The PDK used here is IHP SG13G2 with a modified .lib file: the timing, capacitance and power values were changed, while the .lef, .gds and wire RC files are unchanged. All results below are for the modified .lib, and differ from what the original PDK gives.

[src/rtl/traffic_light_sequencer.sv]
// traffic_light_sequencer: tick-timed Moore sequencer for a two-way intersection (green/yellow/all-red, walk, flash, emergency).
// Latency: outputs decode the state register; a tick or mode change shows on the outputs one clk later.
// Backpressure: none; tick and currentMode are sampled every clk. Optional night flash built with `define TL_NIGHT_FLASH_EN.
module traffic_light_sequencer #(
    parameter int GREEN_TICKS  = 8,
    parameter int YELLOW_TICKS = 3,
    parameter int ALLRED_TICKS = 1,
    parameter int WALK_TICKS   = 5,
    parameter int CNT_W        = 4
) (
    input  logic       clk,
    input  logic       rst,
    input  logic       tick,
    input  logic [1:0] currentMode,
    output logic [2:0] nsLights,
    output logic [2:0] ewLights,
    output logic       walk,
    output logic [3:0] phase
);

    // Mode codes after priority resolution
    localparam logic [1:0] M_DAY   = 2'b00;
    localparam logic [1:0] M_NIGHT = 2'b01;
    localparam logic [1:0] M_PED   = 2'b10;
    localparam logic [1:0] M_EMG   = 2'b11;

    // Lamp patterns {red, yellow, green}
    localparam logic [2:0] L_RED = 3'b100;
    localparam logic [2:0] L_YEL = 3'b010;
    localparam logic [2:0] L_GRN = 3'b001;
    localparam logic [2:0] L_OFF = 3'b000;

    // Counter reload values (duration - 1)
    localparam logic [CNT_W-1:0] LD_GREEN  = CNT_W'(GREEN_TICKS - 1);
    localparam logic [CNT_W-1:0] LD_YELLOW = CNT_W'(YELLOW_TICKS - 1);
    localparam logic [CNT_W-1:0] LD_ALLRED = CNT_W'(ALLRED_TICKS - 1);
    localparam logic [CNT_W-1:0] LD_WALK   = CNT_W'(WALK_TICKS - 1);

    // Which green follows the next all-red / walk phase
    localparam logic DIR_NS = 1'b0;
    localparam logic DIR_EW = 1'b1;

    typedef enum logic [3:0] {
        S_NSG   = 4'd0,
        S_NSY   = 4'd1,
        S_ARN   = 4'd2,
        S_EWG   = 4'd3,
        S_EWY   = 4'd4,
        S_ARE   = 4'd5,
        S_WALK  = 4'd6,
`ifdef TL_NIGHT_FLASH_EN
        S_FLASH = 4'd7,
`endif
        S_EMG   = 4'd8
    } state_t;

    state_t           state_q, state_d;
    logic [CNT_W-1:0] cnt_q, cnt_d;
    logic [CNT_W-1:0] ld_val;
    logic             nextdir_q, nextdir_d;
    logic             expire;
    logic [1:0]       mode_eff;

`ifdef TL_NIGHT_FLASH_EN
    logic             flash_on_q, flash_on_d;
    assign mode_eff = currentMode;
`else
    // Without the flash feature night mode behaves exactly like day mode
    assign mode_eff = (currentMode == M_NIGHT) ? M_DAY : currentMode;
`endif

    // The current phase has run its full length when a tick lands on cnt==0
    assign expire = tick && (cnt_q == '0);

    // State, counter and side registers; reset lands in all-red with NS next
    always_ff @(posedge clk or posedge rst) begin
        if (rst) begin
            state_q    <= S_ARE;
            cnt_q      <= LD_ALLRED;
            nextdir_q  <= DIR_NS;
`ifdef TL_NIGHT_FLASH_EN
            flash_on_q <= 1'b1;
`endif
        end else begin
            state_q    <= state_d;
            cnt_q      <= cnt_d;
            nextdir_q  <= nextdir_d;
`ifdef TL_NIGHT_FLASH_EN
            flash_on_q <= flash_on_d;
`endif
        end
    end

    // Next-state: expiry-driven sequencing plus clk-level preemption
    always_comb begin
        state_d   = state_q;
        nextdir_d = nextdir_q;
        case (state_q)
            S_NSG: begin
                // Pedestrian or emergency cuts green short; night never does
                if (mode_eff[1] || expire) state_d = S_NSY;
            end
            S_NSY: begin
                // Yellow always runs to completion
                if (expire) state_d = (mode_eff == M_EMG) ? S_EMG : S_ARN;
            end
            S_ARN: begin
                if (mode_eff == M_EMG) begin
                    state_d   = S_EMG;
                    nextdir_d = DIR_EW;
                end else if (expire) begin
                    nextdir_d = DIR_EW;
                    case (mode_eff)
                        M_PED:   state_d = S_WALK;
`ifdef TL_NIGHT_FLASH_EN
                        M_NIGHT: state_d = S_FLASH;
`endif
                        default: state_d = S_EWG;
                    endcase
                end
            end
            S_EWG: begin
                if (mode_eff[1] || expire) state_d = S_EWY;
            end
            S_EWY: begin
                if (expire) state_d = (mode_eff == M_EMG) ? S_EMG : S_ARE;
            end
            S_ARE: begin
                if (mode_eff == M_EMG) begin
                    state_d   = S_EMG;
                    nextdir_d = DIR_NS;
                end else if (expire) begin
                    nextdir_d = DIR_NS;
                    case (mode_eff)
                        M_PED:   state_d = S_WALK;
`ifdef TL_NIGHT_FLASH_EN
                        M_NIGHT: state_d = S_FLASH;
`endif
                        default: state_d = S_NSG;
                    endcase
                end
            end
            S_WALK: begin
                if (mode_eff == M_EMG) begin
                    state_d = S_EMG;
                end else if (expire) begin
                    state_d = (nextdir_q == DIR_EW) ? S_EWG : S_NSG;
                end
            end
`ifdef TL_NIGHT_FLASH_EN
            S_FLASH: begin
                if (mode_eff == M_EMG) begin
                    state_d = S_EMG;
                end else if (mode_eff != M_NIGHT) begin
                    state_d = S_ARE;
                end
            end
`endif
            S_EMG: begin
                // Leaving emergency always clears through all-red toward NS
                if (mode_eff != M_EMG) state_d = S_ARE;
            end
            default: begin
                state_d = S_ARE;
            end
        endcase
    end

    // Reload value for whichever state is being entered
    always_comb begin
        ld_val = '0;
        case (state_d)
            S_NSG, S_EWG: ld_val = LD_GREEN;
            S_NSY, S_EWY: ld_val = LD_YELLOW;
            S_ARN, S_ARE: ld_val = LD_ALLRED;
            S_WALK:       ld_val = LD_WALK;
            default:      ld_val = '0;
        endcase
    end

    // Counter: reload on entry (a coincident tick is dropped), else count ticks down
    always_comb begin
        cnt_d = cnt_q;
        if (state_d != state_q) begin
            cnt_d = ld_val;
        end else if (tick && (cnt_q != '0)) begin
            cnt_d = cnt_q - 1'b1;
        end
    end

`ifdef TL_NIGHT_FLASH_EN
    // Flash blinker: starts lit on FLASH entry, toggles each tick while flashing
    always_comb begin
        flash_on_d = flash_on_q;
        if ((state_d == S_FLASH) && (state_q != S_FLASH)) begin
            flash_on_d = 1'b1;
        end else if ((state_q == S_FLASH) && tick) begin
            flash_on_d = ~flash_on_q;
        end
    end
`endif

    // Lamp decode from registered state only, so outputs never glitch on inputs
    always_comb begin
        nsLights = L_RED;
        ewLights = L_RED;
        walk     = 1'b0;
        phase    = state_q;
        case (state_q)
            S_NSG: begin
                nsLights = L_GRN;
                ewLights = L_RED;
            end
            S_NSY: begin
                nsLights = L_YEL;
                ewLights = L_RED;
            end
            S_EWG: begin
                nsLights = L_RED;
                ewLights = L_GRN;
            end
            S_EWY: begin
                nsLights = L_RED;
                ewLights = L_YEL;
            end
            S_WALK: begin
                walk = 1'b1;
            end
`ifdef TL_NIGHT_FLASH_EN
            S_FLASH: begin
                nsLights = flash_on_q ? L_YEL : L_OFF;
                ewLights = flash_on_q ? L_RED : L_OFF;
            end
`endif
            default: begin
                nsLights = L_RED;
                ewLights = L_RED;
            end
        endcase
    end

endmodule

[config.mk]
export PLATFORM = ihp-sg13g2
export DESIGN_NAME = traffic_light_sequencer
export DESIGN_NICKNAME = d
export VERILOG_FILES = /design/src/rtl/traffic_light_sequencer.sv
export SDC_FILE = /design/constraint.sdc
export NUM_CORES = 1
export LEC_CHECK = 0
export ABC_AREA = 0
export ABC_CLOCK_PERIOD_IN_PS = 1200
export CAP_MARGIN = 30
export CORE_AREA = 20 20 83 86
export CTS_CLUSTER_DIAMETER = 200
export CTS_CLUSTER_SIZE = 5
export DETAILED_ROUTE_END_ITERATION = 8
export DIE_AREA = 0 0 103 106
export DONT_BUFFER_PORTS = 1
export LIB_FILES = /design/modified/sg13g2_stdcell_typ_1p20V_25C.lib
export PLACE_DENSITY_LB_ADDON = 0.05
export SYNTH_ARGS = -nofsm -noshare
export SYNTH_HDL_FRONTEND = slang
export SYNTH_SLANG_ARGS = --single-unit
[constraint.sdc]
create_clock -name clk -period 1.2 [get_ports clk]
set_input_delay 0.18 -clock clk [delete_from_list [all_inputs] [get_ports clk]]
set_output_delay 0.18 -clock clk [all_outputs]
set_load 0.03 [all_outputs]
[ihp-sg13g2_excerpts/config.mk]
# Some lines of ihp-sg13g2/config.mk
# The design's config.mk overrides what is set with ?=.
export DONT_USE_CELLS += \
sg13g2_lgcp_1 \
sg13g2_sighold \
sg13g2_slgcp_1 \
sg13g2_dfrbp_2
export CORE_MARGIN ?= 17.5
export PLACE_DENSITY ?= 0.65
export MIN_ROUTING_LAYER    ?= Metal2
export MAX_ROUTING_LAYER    ?= Metal5
[ihp-sg13g2_excerpts/tech.lef]
# Some lines of ihp-sg13g2/lef/sg13g2_tech.lef
LAYER Metal1
  TYPE ROUTING ;
  DIRECTION HORIZONTAL ;
  PITCH 0.42 ;
  WIDTH 0.16 ;
END Metal1
LAYER Metal2
  TYPE ROUTING ;
  DIRECTION VERTICAL ;
  PITCH 0.48 ;
  WIDTH 0.20 ;
END Metal2
LAYER Metal3
  TYPE ROUTING ;
  DIRECTION HORIZONTAL ;
  PITCH 0.42 ;
  WIDTH 0.20 ;
END Metal3
LAYER Metal4
  TYPE ROUTING ;
  DIRECTION VERTICAL ;
  PITCH 0.48 ;
  WIDTH 0.20 ;
END Metal4
LAYER Metal5
  TYPE ROUTING ;
  DIRECTION HORIZONTAL ;
  PITCH 0.42 ;
  WIDTH 0.20 ;
END Metal5
# Some lines of ihp-sg13g2/lef/sg13g2_stdcell.lef
SITE CoreSite
  CLASS CORE ;
  SIZE 0.48 BY 3.78 ;
END CoreSite
[ihp-sg13g2_excerpts/setRC.tcl]
# Some lines of ihp-sg13g2/setRC.tcl
# kohm/um and pF/um, for estimates until the routed wires are extracted.
set_layer_rc -layer Metal2 -resistance 2.53519E-03 -capacitance 1.69121E-04
set_layer_rc -layer Metal3 -resistance 1.54329E-03 -capacitance 1.82832E-04
set_layer_rc -layer Metal4 -resistance 6.31424E-04 -capacitance 1.66454E-04
set_layer_rc -layer Metal5 -resistance 6.84051E-04 -capacitance 8.57431E-05
set_wire_rc -signal -resistance 2.07259E-03 -capacitance 1.73072E-04
set_wire_rc -clock -resistance 2.48603E-03 -capacitance 1.44812E-04
[ihp-sg13g2_excerpts/modified/cells.lib]
/* modified .lib (not the original values) */
/* An excerpt, not the whole library; the values are the modified ones that the flow read. It holds,
   for a selection of cell families, the type with the most instances after synthesis of the first
   run. Some cells of the worst setup path after layout of the first run are included. Some of that
   path's arcs have their delay table, with only the index points near the path's slews and loads.
   Of an arc's conditions, only those that set its delay on the path are kept. The other tables are
   samples, cut to their first index points. Everything else is left out. */
/* /design/modified/sg13g2_stdcell_typ_1p20V_25C.lib (modified) */
library (sg13g2_stdcell_typ_1p20V_25C) {
  delay_model : table_lookup;
  capacitive_load_unit (1,pf);
  leakage_power_unit : "1pW";
  time_unit : "1ns";
  voltage_unit : "1V";
  nom_voltage : 1.2;
  power_lut_template (POWER_7x7ds1) {
    variable_1 : input_transition_time;
    variable_2 : total_output_net_capacitance;
  }
  lu_table_template (TIMING_DELAY_7x7ds1) {
    variable_1 : input_net_transition;
    variable_2 : total_output_net_capacitance;
  }
  power_lut_template (passive_POWER_7x1ds1) {
    variable_1 : input_transition_time;
  }
  cell (sg13g2_a21oi_1) {
    area : 9.072;
    cell_leakage_power : 225.52;
    pin (Y) {
      direction : "output";
      function : "!((A1*A2)+B1)";
    }
    pin (A1) {
      direction : "input";
      capacitance : 0.00274267;
    }
    pin (A2) {
      direction : "input";
      capacitance : 0.00277504;
    }
    pin (B1) {
      direction : "input";
      capacitance : 0.00261924;
    }
  }
  cell (sg13g2_a221oi_1) {
    area : 14.5152;
    pin (Y) {
      direction : "output";
      function : "!((A1*A2)+(B1*B2)+C1)";
      timing () {
        related_pin : "A1";
        timing_sense : negative_unate;
        timing_type : combinational;
        when : "(A2 * B1 * !B2 * !C1)";
        cell_rise (TIMING_DELAY_7x7ds1) {
          index_1 ("0.0186, 0.0966");
          index_2 ("0.001, 0.0234, 0.039");
          values ( \
            "0.0822283, 0.23666, 0.342589", \
            "0.104055, 0.260106, 0.366299" \
          );
        }
      }
    }
    pin (A1) {
      direction : "input";
      capacitance : 0.00269956;
    }
    pin (A2) {
      direction : "input";
      capacitance : 0.00273225;
    }
    pin (B1) {
      direction : "input";
      capacitance : 0.00266132;
    }
    pin (B2) {
      direction : "input";
      capacitance : 0.00274874;
    }
    pin (C1) {
      direction : "input";
      capacitance : 0.00259887;
    }
  }
  cell (sg13g2_and2_1) {
    area : 9.072;
    cell_leakage_power : 187.15;
    pin (X) {
      direction : "output";
      function : "(A*B)";
      timing () {
        related_pin : "A";
        timing_sense : positive_unate;
        timing_type : combinational;
        cell_rise (TIMING_DELAY_7x7ds1) {
          index_1 ("0.0186, 0.0966, 0.174");
          index_2 ("0.001, 0.0234, 0.039");
          values ( \
            "0.0457453, 0.0932066, 0.123362", \
            "0.0679562, 0.116089, 0.146192", \
            "0.0825316, 0.131235, 0.161493" \
          );
        }
      }
    }
    pin (A) {
      direction : "input";
      capacitance : 0.00193235;
    }
    pin (B) {
      direction : "input";
      capacitance : 0.00192745;
    }
  }
  cell (sg13g2_buf_1) {
    area : 7.2576;
    pin (X) {
      direction : "output";
      function : "A";
      timing () {
        related_pin : "A";
        timing_sense : positive_unate;
        timing_type : combinational;
        cell_rise (TIMING_DELAY_7x7ds1) {
          index_1 ("0.0186, 0.0966");
          index_2 ("0.001, 0.0234");
          values ( \
            "0.0308146, 0.0714953", \
            "0.0514441, 0.0925214" \
          );
        }
      }
    }
    pin (A) {
      direction : "input";
      capacitance : 0.00215022;
    }
  }
  cell (sg13g2_buf_2) {
    area : 9.072;
    cell_leakage_power : 194.253;
    pin (X) {
      direction : "output";
      function : "A";
    }
    pin (A) {
      direction : "input";
      capacitance : 0.0024883;
    }
  }
  cell (sg13g2_dfrbpq_1) {
    area : 48.9888;
    cell_leakage_power : 709.617;
    pin (Q) {
      direction : "output";
      function : "IQ";
      timing () {
        related_pin : "CLK";
        timing_sense : non_unate;
        timing_type : rising_edge;
        cell_rise (TIMING_DELAY_7x7ds1) {
          index_1 ("0.0186, 0.0966, 0.174");
          index_2 ("0.0234, 0.039");
          values ( \
            "0.130718, 0.156274", \
            "0.153224, 0.178849", \
            "0.168297, 0.193916" \
          );
        }
      }
    }
    pin (CLK) {
      direction : "input";
      capacitance : 0.0026312;
      internal_power () {
        rise_power (passive_POWER_7x1ds1) {
          index_1 ("0.0186, 0.0966");
          values ( \
            "0.00563387, 0.00543685" \
          );
        }
      }
    }
    pin (D) {
      direction : "input";
      capacitance : 0.00134864;
    }
    pin (RESET_B) {
      direction : "input";
      capacitance : 0.00483233;
    }
    ff (IQ,IQN) {
      clear : "RESET_B'";
      clocked_on : "CLK";
      next_state : "D";
    }
  }
  cell (sg13g2_inv_1) {
    area : 5.4432;
    cell_leakage_power : 94.5048;
    pin (Y) {
      direction : "output";
      function : "!(A)";
      timing () {
        related_pin : "A";
        timing_sense : negative_unate;
        timing_type : combinational;
        cell_rise (TIMING_DELAY_7x7ds1) {
          index_1 ("0.0186, 0.0966, 0.174");
          index_2 ("0.001, 0.0234");
          values ( \
            "0.013984, 0.0577299", \
            "0.0270867, 0.0866177", \
            "0.0336323, 0.1095" \
          );
        }
      }
    }
    pin (A) {
      direction : "input";
      capacitance : 0.00223661;
    }
  }
  cell (sg13g2_mux2_1) {
    area : 18.144;
    cell_leakage_power : 369.509;
    pin (X) {
      direction : "output";
      function : "(!S*A0)+(S*A1)";
      timing () {
        related_pin : "S";
        timing_sense : negative_unate;
        timing_type : combinational;
        when : "(A0 * !A1)";
        cell_rise (TIMING_DELAY_7x7ds1) {
          index_1 ("0.0186, 0.0966, 0.174");
          index_2 ("0.001, 0.0234");
          values ( \
            "0.0924496, 0.147843", \
            "0.11909, 0.174567", \
            "0.135658, 0.191114" \
          );
        }
      }
    }
    pin (A0) {
      direction : "input";
      capacitance : 0.00208541;
    }
    pin (A1) {
      direction : "input";
      capacitance : 0.00216346;
    }
    pin (S) {
      direction : "input";
      capacitance : 0.00378773;
    }
  }
  cell (sg13g2_nand2b_1) {
    area : 9.072;
    cell_leakage_power : 259.808;
    pin (Y) {
      direction : "output";
      function : "!(!A_N*B)";
    }
    pin (A_N) {
      direction : "input";
      capacitance : 0.00168163;
    }
    pin (B) {
      direction : "input";
      capacitance : 0.00226903;
    }
  }
  cell (sg13g2_nand3_1) {
    area : 9.072;
    pin (Y) {
      direction : "output";
      function : "!(A*B*C)";
      timing () {
        related_pin : "A";
        timing_sense : negative_unate;
        timing_type : combinational;
        cell_fall (TIMING_DELAY_7x7ds1) {
          index_1 ("0.174, 0.3294");
          index_2 ("0.001, 0.0234");
          values ( \
            "0.0590869, 0.174107", \
            "0.0746207, 0.214733" \
          );
        }
      }
    }
    pin (A) {
      direction : "input";
      capacitance : 0.00215983;
    }
    pin (B) {
      direction : "input";
      capacitance : 0.00225712;
    }
    pin (C) {
      direction : "input";
      capacitance : 0.00223438;
    }
  }
  cell (sg13g2_nor2_1) {
    area : 7.2576;
    cell_leakage_power : 98.679;
    pin (Y) {
      direction : "output";
      function : "!(A+B)";
      timing () {
        related_pin : "B";
        timing_sense : negative_unate;
        timing_type : combinational;
        cell_fall (TIMING_DELAY_7x7ds1) {
          index_1 ("0.0186, 0.0966, 0.174");
          index_2 ("0.001, 0.0234");
          values ( \
            "0.020403, 0.0685788", \
            "0.0401727, 0.111396", \
            "0.0507255, 0.143366" \
          );
        }
      }
      internal_power () {
        related_pin : "B";
        rise_power (POWER_7x7ds1) {
          index_1 ("0.0186, 0.0966, 0.174");
          index_2 ("0.001, 0.0234, 0.039");
          values ( \
            "0.00150292, 0.00178403, 0.00178571", \
            "0.00144679, 0.0016136, 0.0016375", \
            "0.00155047, 0.00159872, 0.00161153" \
          );
        }
      }
    }
    pin (A) {
      direction : "input";
      capacitance : 0.0026758;
    }
    pin (B) {
      direction : "input";
      capacitance : 0.00256877;
    }
  }
  cell (sg13g2_o21ai_1) {
    area : 9.072;
    cell_leakage_power : 260.878;
    pin (Y) {
      direction : "output";
      function : "!((A1+A2)*B1)";
      timing () {
        related_pin : "A2";
        timing_sense : negative_unate;
        timing_type : combinational;
        cell_rise (TIMING_DELAY_7x7ds1) {
          index_1 ("0.0186, 0.0966, 0.174");
          index_2 ("0.001, 0.0234, 0.039");
          values ( \
            "0.0450325, 0.1666, 0.249277", \
            "0.067681, 0.194034, 0.276981", \
            "0.0835773, 0.220832, 0.304117" \
          );
        }
      }
      internal_power () {
        related_pin : "B1";
        rise_power (POWER_7x7ds1) {
          index_1 ("0.0186, 0.0966, 0.174");
          index_2 ("0.001, 0.0234, 0.039");
          values ( \
            "0.00119104, 0.00155222, 0.00154686", \
            "0.00108318, 0.00138622, 0.00141363", \
            "0.00118746, 0.00128449, 0.00138039" \
          );
        }
      }
    }
    pin (A1) {
      direction : "input";
      capacitance : 0.00279839;
    }
    pin (A2) {
      direction : "input";
      capacitance : 0.0027727;
    }
    pin (B1) {
      direction : "input";
      capacitance : 0.00266399;
    }
  }
  cell (sg13g2_or3_1) {
    area : 12.7008;
    cell_leakage_power : 123.142;
    pin (X) {
      direction : "output";
      function : "(A+B+C)";
      timing () {
        related_pin : "A";
        timing_sense : positive_unate;
        timing_type : combinational;
        cell_rise (TIMING_DELAY_7x7ds1) {
          index_1 ("0.0186, 0.0966, 0.174");
          index_2 ("0.001, 0.0234");
          values ( \
            "0.0361516, 0.0740303", \
            "0.0590475, 0.0971471", \
            "0.0746138, 0.113325" \
          );
        }
      }
    }
    pin (A) {
      direction : "input";
      capacitance : 0.00230886;
    }
    pin (B) {
      direction : "input";
      capacitance : 0.00224959;
    }
    pin (C) {
      direction : "input";
      capacitance : 0.00213874;
    }
  }
}
# results with the modified .lib
; Yosys cells after proc, flatten, opt, wreduce, memory -nomap -nowiden
; Cells that the tools add are included.
[totals]
register_bits = 9
in_bits = 5
out_inout_bits = 11
word_cells = 63
[classes]
addsub = 1
eq_ne = 18
mux = 29
n_reduce_logical = 12
[op_table]
columns = cell, n
row1 = two-way mux 4 bit, 15
row2 = one-hot mux 4 bit (8 select lines), 1
row3 = "== test 4 x 3 -> 1 bit, second input constant", 5
row4 = "== test 4 x 2 -> 1 bit, second input constant", 3
row5 = zero test 4 bit, 3
row6 = one-hot mux 3 bit (2 select lines), 2
row7 = one-hot mux 3 bit (3 select lines), 1
row8 = "== test 4 x 1 -> 1 bit, second input constant", 2
row9 = two-way mux 3 bit, 2
row10 = "!= test 3 bit, second input constant", 2
row11 = two-way mux 1 bit, 5
row12 = "== test 2 bit, second input constant", 2
row13 = "== test 4 bit, second input constant", 1
row14 = two-way mux 2 bit, 2
row15 = != test 4 bit, 1
row16 = nonzero test 2 bit, 2
row17 = nonzero test 4 bit, 1
row18 = OR reduction 2 bit, 2
row19 = "subtractor 4 x 1 -> 4 bit, second input constant", 1
row20 = AND reduction 3 bit, 1
row21 = "== test 2 x 1 -> 1 bit, second input constant", 1
row22 = logical AND 1 bit, 2
row23 = "!= test 2 bit, second input constant", 1
row24 = one-hot mux 1 bit (2 select lines), 1
row25 = logical OR 1 bit, 1

; Longest topological paths before layout
; Gate-level depths: netlist of the first run.
[depth]
depth_word = 11
depth_mapped = 9
mapped_depth_nobuf = 7

; Worst setup path before layout of the first run
; No wires, ideal clock.
[synth_path]
path_kind = register -> register
start = register state_q[1] (netlist: phase[1])
end = register cnt_q[0]
setup_ns = 0.069
t_arrival_ns = 0.828
required_time_ns = 1.131
slack_ns = 0.303
path_stages_with_launch = 9
n_path_buf = 1
synth_period_minus_slack_ns = 0.897
cell_sequence = dfrbpq_1 buf_2 and2_1 nand3_1 a22oi_1 o21ai_1 a221oi_1 nand3_1 mux2_1
[synth_via]
elab_chain_cells = 7
elab_cells_between_ends = 31
classes_between = 12 x eq/ne / 14 x mux / 5 x reduce/logical
[synth_rtl]
columns = element, line
row1 = start: declaration, 57  ; state_t state_q, state_d;
row2 = start signal: assignment, 85  ; state_q <= state_d;
row3 = "two-way mux 4 bit, on equally long branches", "146, 111, 132"
row4 = "two-way mux 4 bit, on equally long branches", "144, 108, 129"
row5 = one-hot mux 4 bit (8 select lines), 98  ; case (state_q)
row6 = "== test 4 x 1 -> 1 bit, or another cell as far along", 172  ; case (state_d)
row7 = OR reduction 2 bit, 172
row8 = one-hot mux 3 bit (3 select lines), 172
row9 = two-way mux 4 bit, 184  ; if (state_d != state_q) begin
row10 = end signal: assignment, 86  ; cnt_q <= cnt_d;
row11 = end: declaration, 58  ; logic [CNT_W-1:0] cnt_q, cnt_d;
; Several ways; a longest one is shown, not always the timed one.
; A chain may end at the register's enable or synchronous reset.

; Worst setup path after layout of the first run
[layout_path]
start = register state_q[0] (netlist: phase[0])
end = register cnt_q[2]
; Same word-level chain as after synthesis.

; Use of the excerpt's cells after synthesis of the first run
[synth_cells_by_type]
columns = cell, n, area_um2
row1 = o21ai_1, 19, 172.4
row2 = nor2_1, 16, 116.1
row3 = dfrbpq_1, 9, 440.9
row4 = a21oi_1, 9, 81.6
row5 = nand2b_1, 8, 72.6
row6 = inv_1, 7, 38.1
row7 = nand3_1, 6, 54.4
row8 = and2_1, 4, 36.3
row9 = mux2_1, 3, 54.4
row10 = or3_1, 3, 38.1
row11 = buf_2, 3, 27.2
row12 = a221oi_1, 2, 29.0
row13 = buf_1, 2, 14.5
row14 = other types (14), 39, 424.4
row15 = all cells, 130, 1600.1

; Worst setup path after layout of the first run, arc by arc
; With extracted wires. A load is pins plus wire; the timer also models wire resistance, so a delay can differ from the table's value at that load.
[layout_path_start]
path_kind = register -> register
launch_clk_at_ns = 0.0924
[layout_path_arcs]
columns = cell, pins, edge_in_out, wire_delay_in_ns, input_transition_ns, output_load_pF, cell_delay_ns, t_out_ns
row1 = dfrbpq_1, CLK to Q, rise to rise, 0.0000, 0.0348, 0.0257, 0.1390, 0.2313
row2 = buf_1, A to X, rise to rise, 0.0004, 0.0650, 0.0175, 0.0730, 0.3048
row3 = nor2b_2, B_N to Y, rise to rise, 0.0003, 0.0492, 0.0149, 0.1250, 0.4300
row4 = nor2_1, B to Y, rise to fall, 0.0001, 0.0767, 0.0038, 0.0434, 0.4736
row5 = o21ai_1, A2 to Y, fall to rise, 0.0000, 0.0279, 0.0086, 0.0893, 0.5629
row6 = o21ai_1, A1 to Y, rise to fall, 0.0001, 0.0915, 0.0043, 0.0667, 0.6297
row7 = a221oi_1, A1 to Y, fall to rise, 0.0000, 0.0406, 0.0176, 0.2033, 0.8331
row8 = nand3_1, A to Y, rise to fall, 0.0003, 0.2128, 0.0144, 0.1352, 0.9685
row9 = mux2_1, S to X, fall to rise, 0.0001, 0.1138, 0.0039, 0.1300, 1.0986
[layout_path_end]
t_arrival_ns = 1.0986
required_time_ns = 1.2238
slack_ns = 0.1252

# results with the modified .lib
==> metrics.md, run 1 <==
| Metric | Value |
|---|---|
| Leakage | 0.235 uW |
| Worst slew pin tran | 0.213 ns |
| Number of CTS-inserted buffers | 3 |
| Metal3 wire len | 1.60 mm |
| Row Count | 16 |
| Final hold slack | 0.198 ns |
| Syn Nets | 135 |
| Post-route minimum period | 1.07 ns |
| Fmax | between 0.9 and 1 GHz |
| N_diodes | 0 |
| Share of cells above drive strength 1 | approximately 6.3% |
| Yosys cell types | 27 |
| Final hold viol count | 0 |
| Clk root buf | buf_2 |
| Largest net degree at the start of global routing | 10 |
| Critical Path Source Type | flip-flop |
| PnR Total Power | 1510 uW |
| Setup_tns | 0 ns |
| Max-fanout violation count | 0 |
| PortBufs | 0 |
| Max Slew Vio Count | 0 |
| Layout Area Growth over Synthesis | 4.65% |
| CTS tree | done |
| Drt wl/cell | 23.9 um |
| Mapped cell area | 1600 um2 |
| 1st-iter DRT viols | 82 |
| Ports | 16 |
| Power Density | 902 nW/um2 |
| Drt first pass iters | 4 |
| Initial Util | 42.4% |
| Post-Syn Instances | 130 |
| Clk sink count | 9 |
| Worst-Skew Late Latency | 0.09 ns |
| Commonest cells after routing, fill and taps aside | o21ai_1, nor2_1, buf_1 |
| Clock Skew | ~0.0017 ns |
| Post-CTS setup buffer count | 0 |
| Fin nets | 148 |
| Sequential element share of the synthesized area | 27.6% |
| Well-Tap Cells | 0 |
| WL Metal2 | ~1.7 mm |
| # fillers | 251 |
| Final wirelength | 3.39 mm |
| H-Tree Depth | 1 |
| Post-DRT Antenna Nets | 0 |
| DR vias | around 940 |
| Clk buf depth | 2 |
| Die Y | 106 um |
| Synthesized flop and latch total | 9 |
| CP Data Arrival Time | 1.10 ns |
| YS warnings | 1 |
| Metal4 routed WL | 69 um |
| Worst-case vdd ir drop | around 0.0060 V |
| Critical Path RT | 1.22 ns |
| Die Area | 10900 um2 |
| RD Place Congestion | 0.489 |
| Max_cap viols | 0 |
| Most common cell after layout, fill and taps aside | o21ai_1 |
| Initial antenna violation count | 0 |
| Slew HR | around nine tenths |
| Via density | 6.61 |
| Status | completed |
| Vias in the first global route | 942 |
| Critical path fanouts, max | 7 |
| Clock slew seen by the registers of the worst setup and hold paths | 0.03 ns |
| Critical path class | flip-flop to flip-flop |
| Finish-stage setup viols | 0 |
| PostCTS Resize Cnt | 0 |
| Hold_buf cts | 0 |
| Overflow after GRT | 0 |
| Crit end category | flip-flop |
| First-pass GRT wire length | ~5.7 mm |
| RSZ-0062 raised after global routing | no |
| Avg Cell Area, Syn | roughly 12 um2 |
| Detailed-route DRC error count | 0 |
| Multi-input logic area | approximately 1100 um2 |
| Worst min path class | flip-flop to flip-flop |
| Seq. cell area | 441 um2 |
| CORE AREA | between 3000 and 4000 um2 |
| Overall Global Routing Usage | under 10% |
| Post-DP HPWL | 2.80 mm |
| Tcrit/Tclk final | between 80% and 90% |
| Die X-Extent | 103 um |
## worst max-delay path, stage by stage, from the launching register on
cell	delay, ns
dfrbpq_1	0.14
buf_1	0.07
nor2b_2	0.12
nor2_1	0.04
o21ai_1	0.09
o21ai_1	0.07
a221oi_1	0.20
nand3_1	0.14
mux2_1	0.13
## cell families after synthesis
kind of cell	share of synthesized area, %
muxes	3.40
buffers and inverters	6.46
DFF	27.6
and+or+nand+nor	41.5
AOI/OAI and AO/OA	21.1
## worst paths after layout
check / depth (start not counted) / slack, ns / to / start
worst max-delay path: 8 / 0.13 / cnt_q[2]$_DFFE_PP0P_ / phase[0]$_DFF_PP1_
worst min-delay path: 2 / 0.20 / cnt_q[3]$_DFFE_PP0P_ / cnt_q[3]$_DFFE_PP0P_
worst max register to register: 8 / 0.13 / cnt_q[2]$_DFFE_PP0P_ / phase[0]$_DFF_PP1_
worst min register to register: 2 / 0.20 / cnt_q[3]$_DFFE_PP0P_ / cnt_q[3]$_DFFE_PP0P_
max in group asynchronous: 2 / 0.86 / phase[3]$_DFF_PP0_ / rst
min in group asynchronous: 1 / 0.22 / cnt_q[1]$_DFFE_PP0P_ / rst
## per-stage QoR
step                      cell area [um2]  worst slack, ns  utilization, %  cells
after global placement               1640            0.104            43.4    138
after global routing                 1670           0.0321            44.4    142
after detailed placement             1640            0.153            43.4    138
after CTS                            1670            0.153            44.4    142
final                                1670            0.125            44.4    142
after floorplan                      1600            0.303               -    130
## area by class of cell
cell class / instances / share of cell area [%]
multi-input combinational: 108 / 63.1
sequential: 9 / 26.3
timing repair buffer: 14 / 6.18
inverter: 7 / 2.28
clock buffer: 4 / 2.17
## state kept, by name, indices dropped and copies added (netlist names)
signal and cells:
phase 4, nextdir_q 1, cnt_q 4
## report_power, final
part           switching, uW  internal [uW]  total, uW
combinational            676            340       1020
sequential              96.8            290        387
clock                   63.5           44.0        108
total                    837            674       1510
## synth_stat cells, drive strengths merged
| library cell | instances | area, um2 |
|---|---|---|
| inv | 7 | 38.1 |
| nor4 | 3 | 32.7 |
| or3 | 3 | 38.1 |
| and2 | 4 | 36.3 |
| and3 | 2 | 25.4 |
| or2 | 2 | 18.1 |
| buf | 6 | 65.3 |
| a22oi | 5 | 54.2 |
| dfrbpq | 9 | 441 |
| mux2 | 3 | 54.4 |
| nor2b | 5 | 49.0 |
| a21oi | 9 | 81.6 |
| nand3b | 4 | 50.8 |
| a221oi | 2 | 29.0 |
| o21ai | 19 | 172 |
| nand4 | 1 | 10.9 |
| nand2b | 8 | 72.6 |
| or4 | 1 | 14.5 |
| nor2 | 16 | 116 |
| nand2 | 5 | 39.9 |
| nand3 | 6 | 54.4 |
| nor3 | 10 | 105 |
## per-layer routing
metal   vias to the layer above  part of all wire, %  global-route usage, %
Metal5                        -                    0                      0
Metal1                      491                    -                      -
Metal2                      436                   51                   11.4
Metal3                       11                   47                   7.70
Metal4                        0                  2.0                      0
Power figures use the tool's default switching activity.
==> run 2, diff against run 1 <==
--- a/config.mk
+++ b/config.mk
@@ -6,7 +6,7 @@
 export NUM_CORES = 1
 export LEC_CHECK = 0
 export ABC_AREA = 0
-export ABC_CLOCK_PERIOD_IN_PS = 1200
+export ABC_CLOCK_PERIOD_IN_PS = 1000
 export CAP_MARGIN = 30
 export CORE_AREA = 20 20 83 86
 export CTS_CLUSTER_DIAMETER = 200
==> constraint.sdc (replaced) <==
create_clock -name clk -period 1 [get_ports clk]
set_input_delay 0.15 -clock clk [delete_from_list [all_inputs] [get_ports clk]]
set_output_delay 0.15 -clock clk [all_outputs]
set_load 0.03 [all_outputs]
# results with the modified .lib
==> run 2 against run 1 <==
Power grew 28%. Critical path depth increased by 2. Via count is 7.5% higher. Clock-buffer cell count unchanged. Non-clock buffer count grew 15. Clock skew hardly changed. Worst hold slack worse by 0.0071 ns.
==> metrics.md, run 2 (same netlist as run 1, synthesis figures left out) <==
| Metric | Value |
|---|---|
| CORE AREA | 3770 um2 (unchanged) |
| Post-DP HPWL | 3.00 mm (was 2.80 mm) |
| Placed insts | 150 (was 138) |
| Worst Setup EP | cnt_q[2]$_DFFE_PP0P_ (unchanged) |
| Commonest cells after routing, fill and taps aside | buf_1, o21ai_1, nor2_1 (was o21ai_1, nor2_1, buf_1) |
| Worst-Skew Late Latency | 0.09 ns (about the same) |
| Drt first pass iters | 4 (unchanged) |
| Overflow after GRT | 0 (unchanged) |
| Finish-stage setup viols | 0 (unchanged) |
| Post-route minimum period | 0.913 ns (was 1.07 ns) |
| Critical path fanouts, max | 6 (was 7) |
| Max-fanout violation count | 0 (unchanged) |
| Die Y | 106 um (unchanged) |
| Power Density | 1080 nW/um2 (was 902 nW/um2) |
| Reg2reg setup slack | 0.09 ns (was 0.13 ns) |
| Worst min path class | input pin to asynchronous set/reset pin (was flip-flop to flip-flop) |
| Largest net degree at the start of global routing | 10 (unchanged) |
| CTS tree | done (unchanged) |
| Leakage | 0.224 uW (was 0.235 uW) |
| Crit end category | flip-flop (unchanged) |
| Final instance area | 1790 um2 (was 1670 um2) |
| Vias in the first global route | 988 (was 942) |
| Final hold slack | 0.191 ns (was 0.198 ns) |
| PortBufs | 0 (unchanged) |
| Worst-case vdd ir drop | 0.0122 V (was 0.00597 V) |
| Critical path class | flip-flop to flip-flop (unchanged) |
| Via density | 6.42 (was 6.61) |
| RD Place Congestion | 0.489 (about the same) |
| Clock Skew | 0.00198 ns (was 0.00172 ns) |
| Number of CTS-inserted buffers | 3 (unchanged) |
| Fmax | 1.10 GHz (was 0.930 GHz) |
| Fin util | 47.5% (was 44.4%) |
| Share of cells above drive strength 1 | 7.64% (was 6.34%) |
| Max Slew Vio Count | 0 (unchanged) |
| Initial Util | 42.4% (unchanged) |
| Well-Tap Cells | 0 (unchanged) |
| 1st-iter DRT viols | 51 (was 82) |
| Overall Global Routing Usage | 4.74% (was 4.63%) |
| R2R depth | 10 (was 8) |
| Initial antenna violation count | 0 (unchanged) |
| Clk root buf | buf_2 (unchanged) |
| Die X-Extent | 103 um (unchanged) |
| Layout Area Growth over Synthesis | 11.9% (was 4.65%) |
| Slew HR | 93.9% (was 91.5%) |
| H-Tree Depth | 1 (unchanged) |
| N_diodes | 0 (unchanged) |
| Clk sink count | 9 (unchanged) |
| Row Count | 16 (unchanged) |
| CP Data Arrival Time | 0.94 ns (was 1.10 ns) |
| Clk buf depth | 2 (unchanged) |
| First-pass GRT wire length | 5.86 mm (was 5.72 mm) |
| Detailed-route DRC error count | 0 (unchanged) |
| Most common cell after layout, fill and taps aside | buf_1 (was o21ai_1) |
| Critical Path RT | 1.02 ns (was 1.22 ns) |
| Die Area | 10900 um2 (unchanged) |
| Final wirelength | 3.59 mm (was 3.39 mm) |
| Post-DRT Antenna Nets | 0 (unchanged) |
| Ports | 16 (unchanged) |
| Worst slew pin tran | 0.152 ns (was 0.213 ns) |
| RSZ-0062 raised after global routing | no (unchanged) |
| Max_cap viols | 0 (unchanged) |
| Drt wl/cell | 22.9 um (was 23.9 um) |
| CP startpoint | cnt_q[2]$_DFFE_PP0P_ (was phase[0]$_DFF_PP1_) |
| Reg2reg end | cnt_q[2]$_DFFE_PP0P_ (unchanged) |
| Cell Area, Placed | 1720 um2 (was 1640 um2) |
| Clock slew seen by the registers of the worst setup and hold paths | 0.03 ns (about the same) |
| Reg-to-Reg Start | cnt_q[2]$_DFFE_PP0P_ (was phase[0]$_DFF_PP1_) |
| Status | completed (unchanged) |
| Tcrit/Tclk final | 91.3% (was 89.6%) |
| Critical Path Source Type | flip-flop (unchanged) |
| DR vias | 1008 (was 938) |
| Setup_tns | 0 ns (unchanged) |
| Fin nets | 163 (was 148) |
| Hold_buf cts | 0 (unchanged) |
| Final cell count without fillers | 157 (was 142) |
| Final hold viol count | 0 (unchanged) |
==> run 2: cell types whose count changed in the layout (fill, tap and decap cells not counted), sizes merged <==
cell  before  now
buf       18   33
==> run 2: timing repair <==
item                                    CTS  global route
gates resized for setup                   0             2
setup buffers                             0             3
endpoints found under the setup margin    0             4
==> run 2: worst min-delay path by stage <==
| stage | endpoint | slack (ns) | cells after the start |
|---|---|---|---|
| finish | cnt_q[1]$_DFFE_PP0P_ | 0.19 | 1 |
| global route | cnt_q[1]$_DFFE_PP0P_ | 0.20 | 1 |
| CTS | cnt_q[1]$_DFFE_PP0P_ | 0.20 | 1 |
| detailed placement | cnt_q[3]$_DFFE_PP0P_ | 0.19 | 2 |
| global placement | cnt_q[3]$_DFFE_PP0P_ | 0.19 | 2 |
| floorplan | cnt_q[3]$_DFFE_PP0P_ | 0.18 | 2 |
==> run 2: final cells by class <==
class / instances / area (um2)
Multi-Input combinational cell: 108 / 1060
Timing Repair Buffer: 29 / 214
Inverter: 7 / 38.1
Fill cell: 248 / 1980
Clock buffer: 4 / 36.3
Sequential cell: 9 / 443
==> run 2: routing by layer <==
metal,part of all wire [%],wire [um],vias to the layer above,global-route usage [%]
Metal3,46,1670,20,7.60
Metal4,2.2,79,0,0
Metal2,51,1840,465,12.0
Metal1,-,-,523,-
Metal5,0,0,-,0
==> run 2: critical path, cell delays in order, from the launching register on <==
cell      delay, ns
dfrbpq_1       0.14
or3_1          0.07
nor2_1         0.03
buf_1          0.06
o21ai_1        0.10
o21ai_1        0.06
a221oi_1       0.12
buf_2          0.07
nand3_1        0.05
buf_2          0.06
mux2_1         0.10
==> run 2: power by group <==
group          switching (uW)  internal (uW)
Sequential                102            350
Combinational             871            483
Clock                    68.2           52.6
Total                    1040            886
==> run 2: through the flow <==
step | power (uW) | setup WS, ns
final | 1930 | 0.0873
after global routing | 2140 | 0.00718
after CTS | 1890 | 0.0257
after detailed placement | 1750 | 0.0324
after global placement | 1750 | 0.0316
after floorplan | 1380 | 0.103
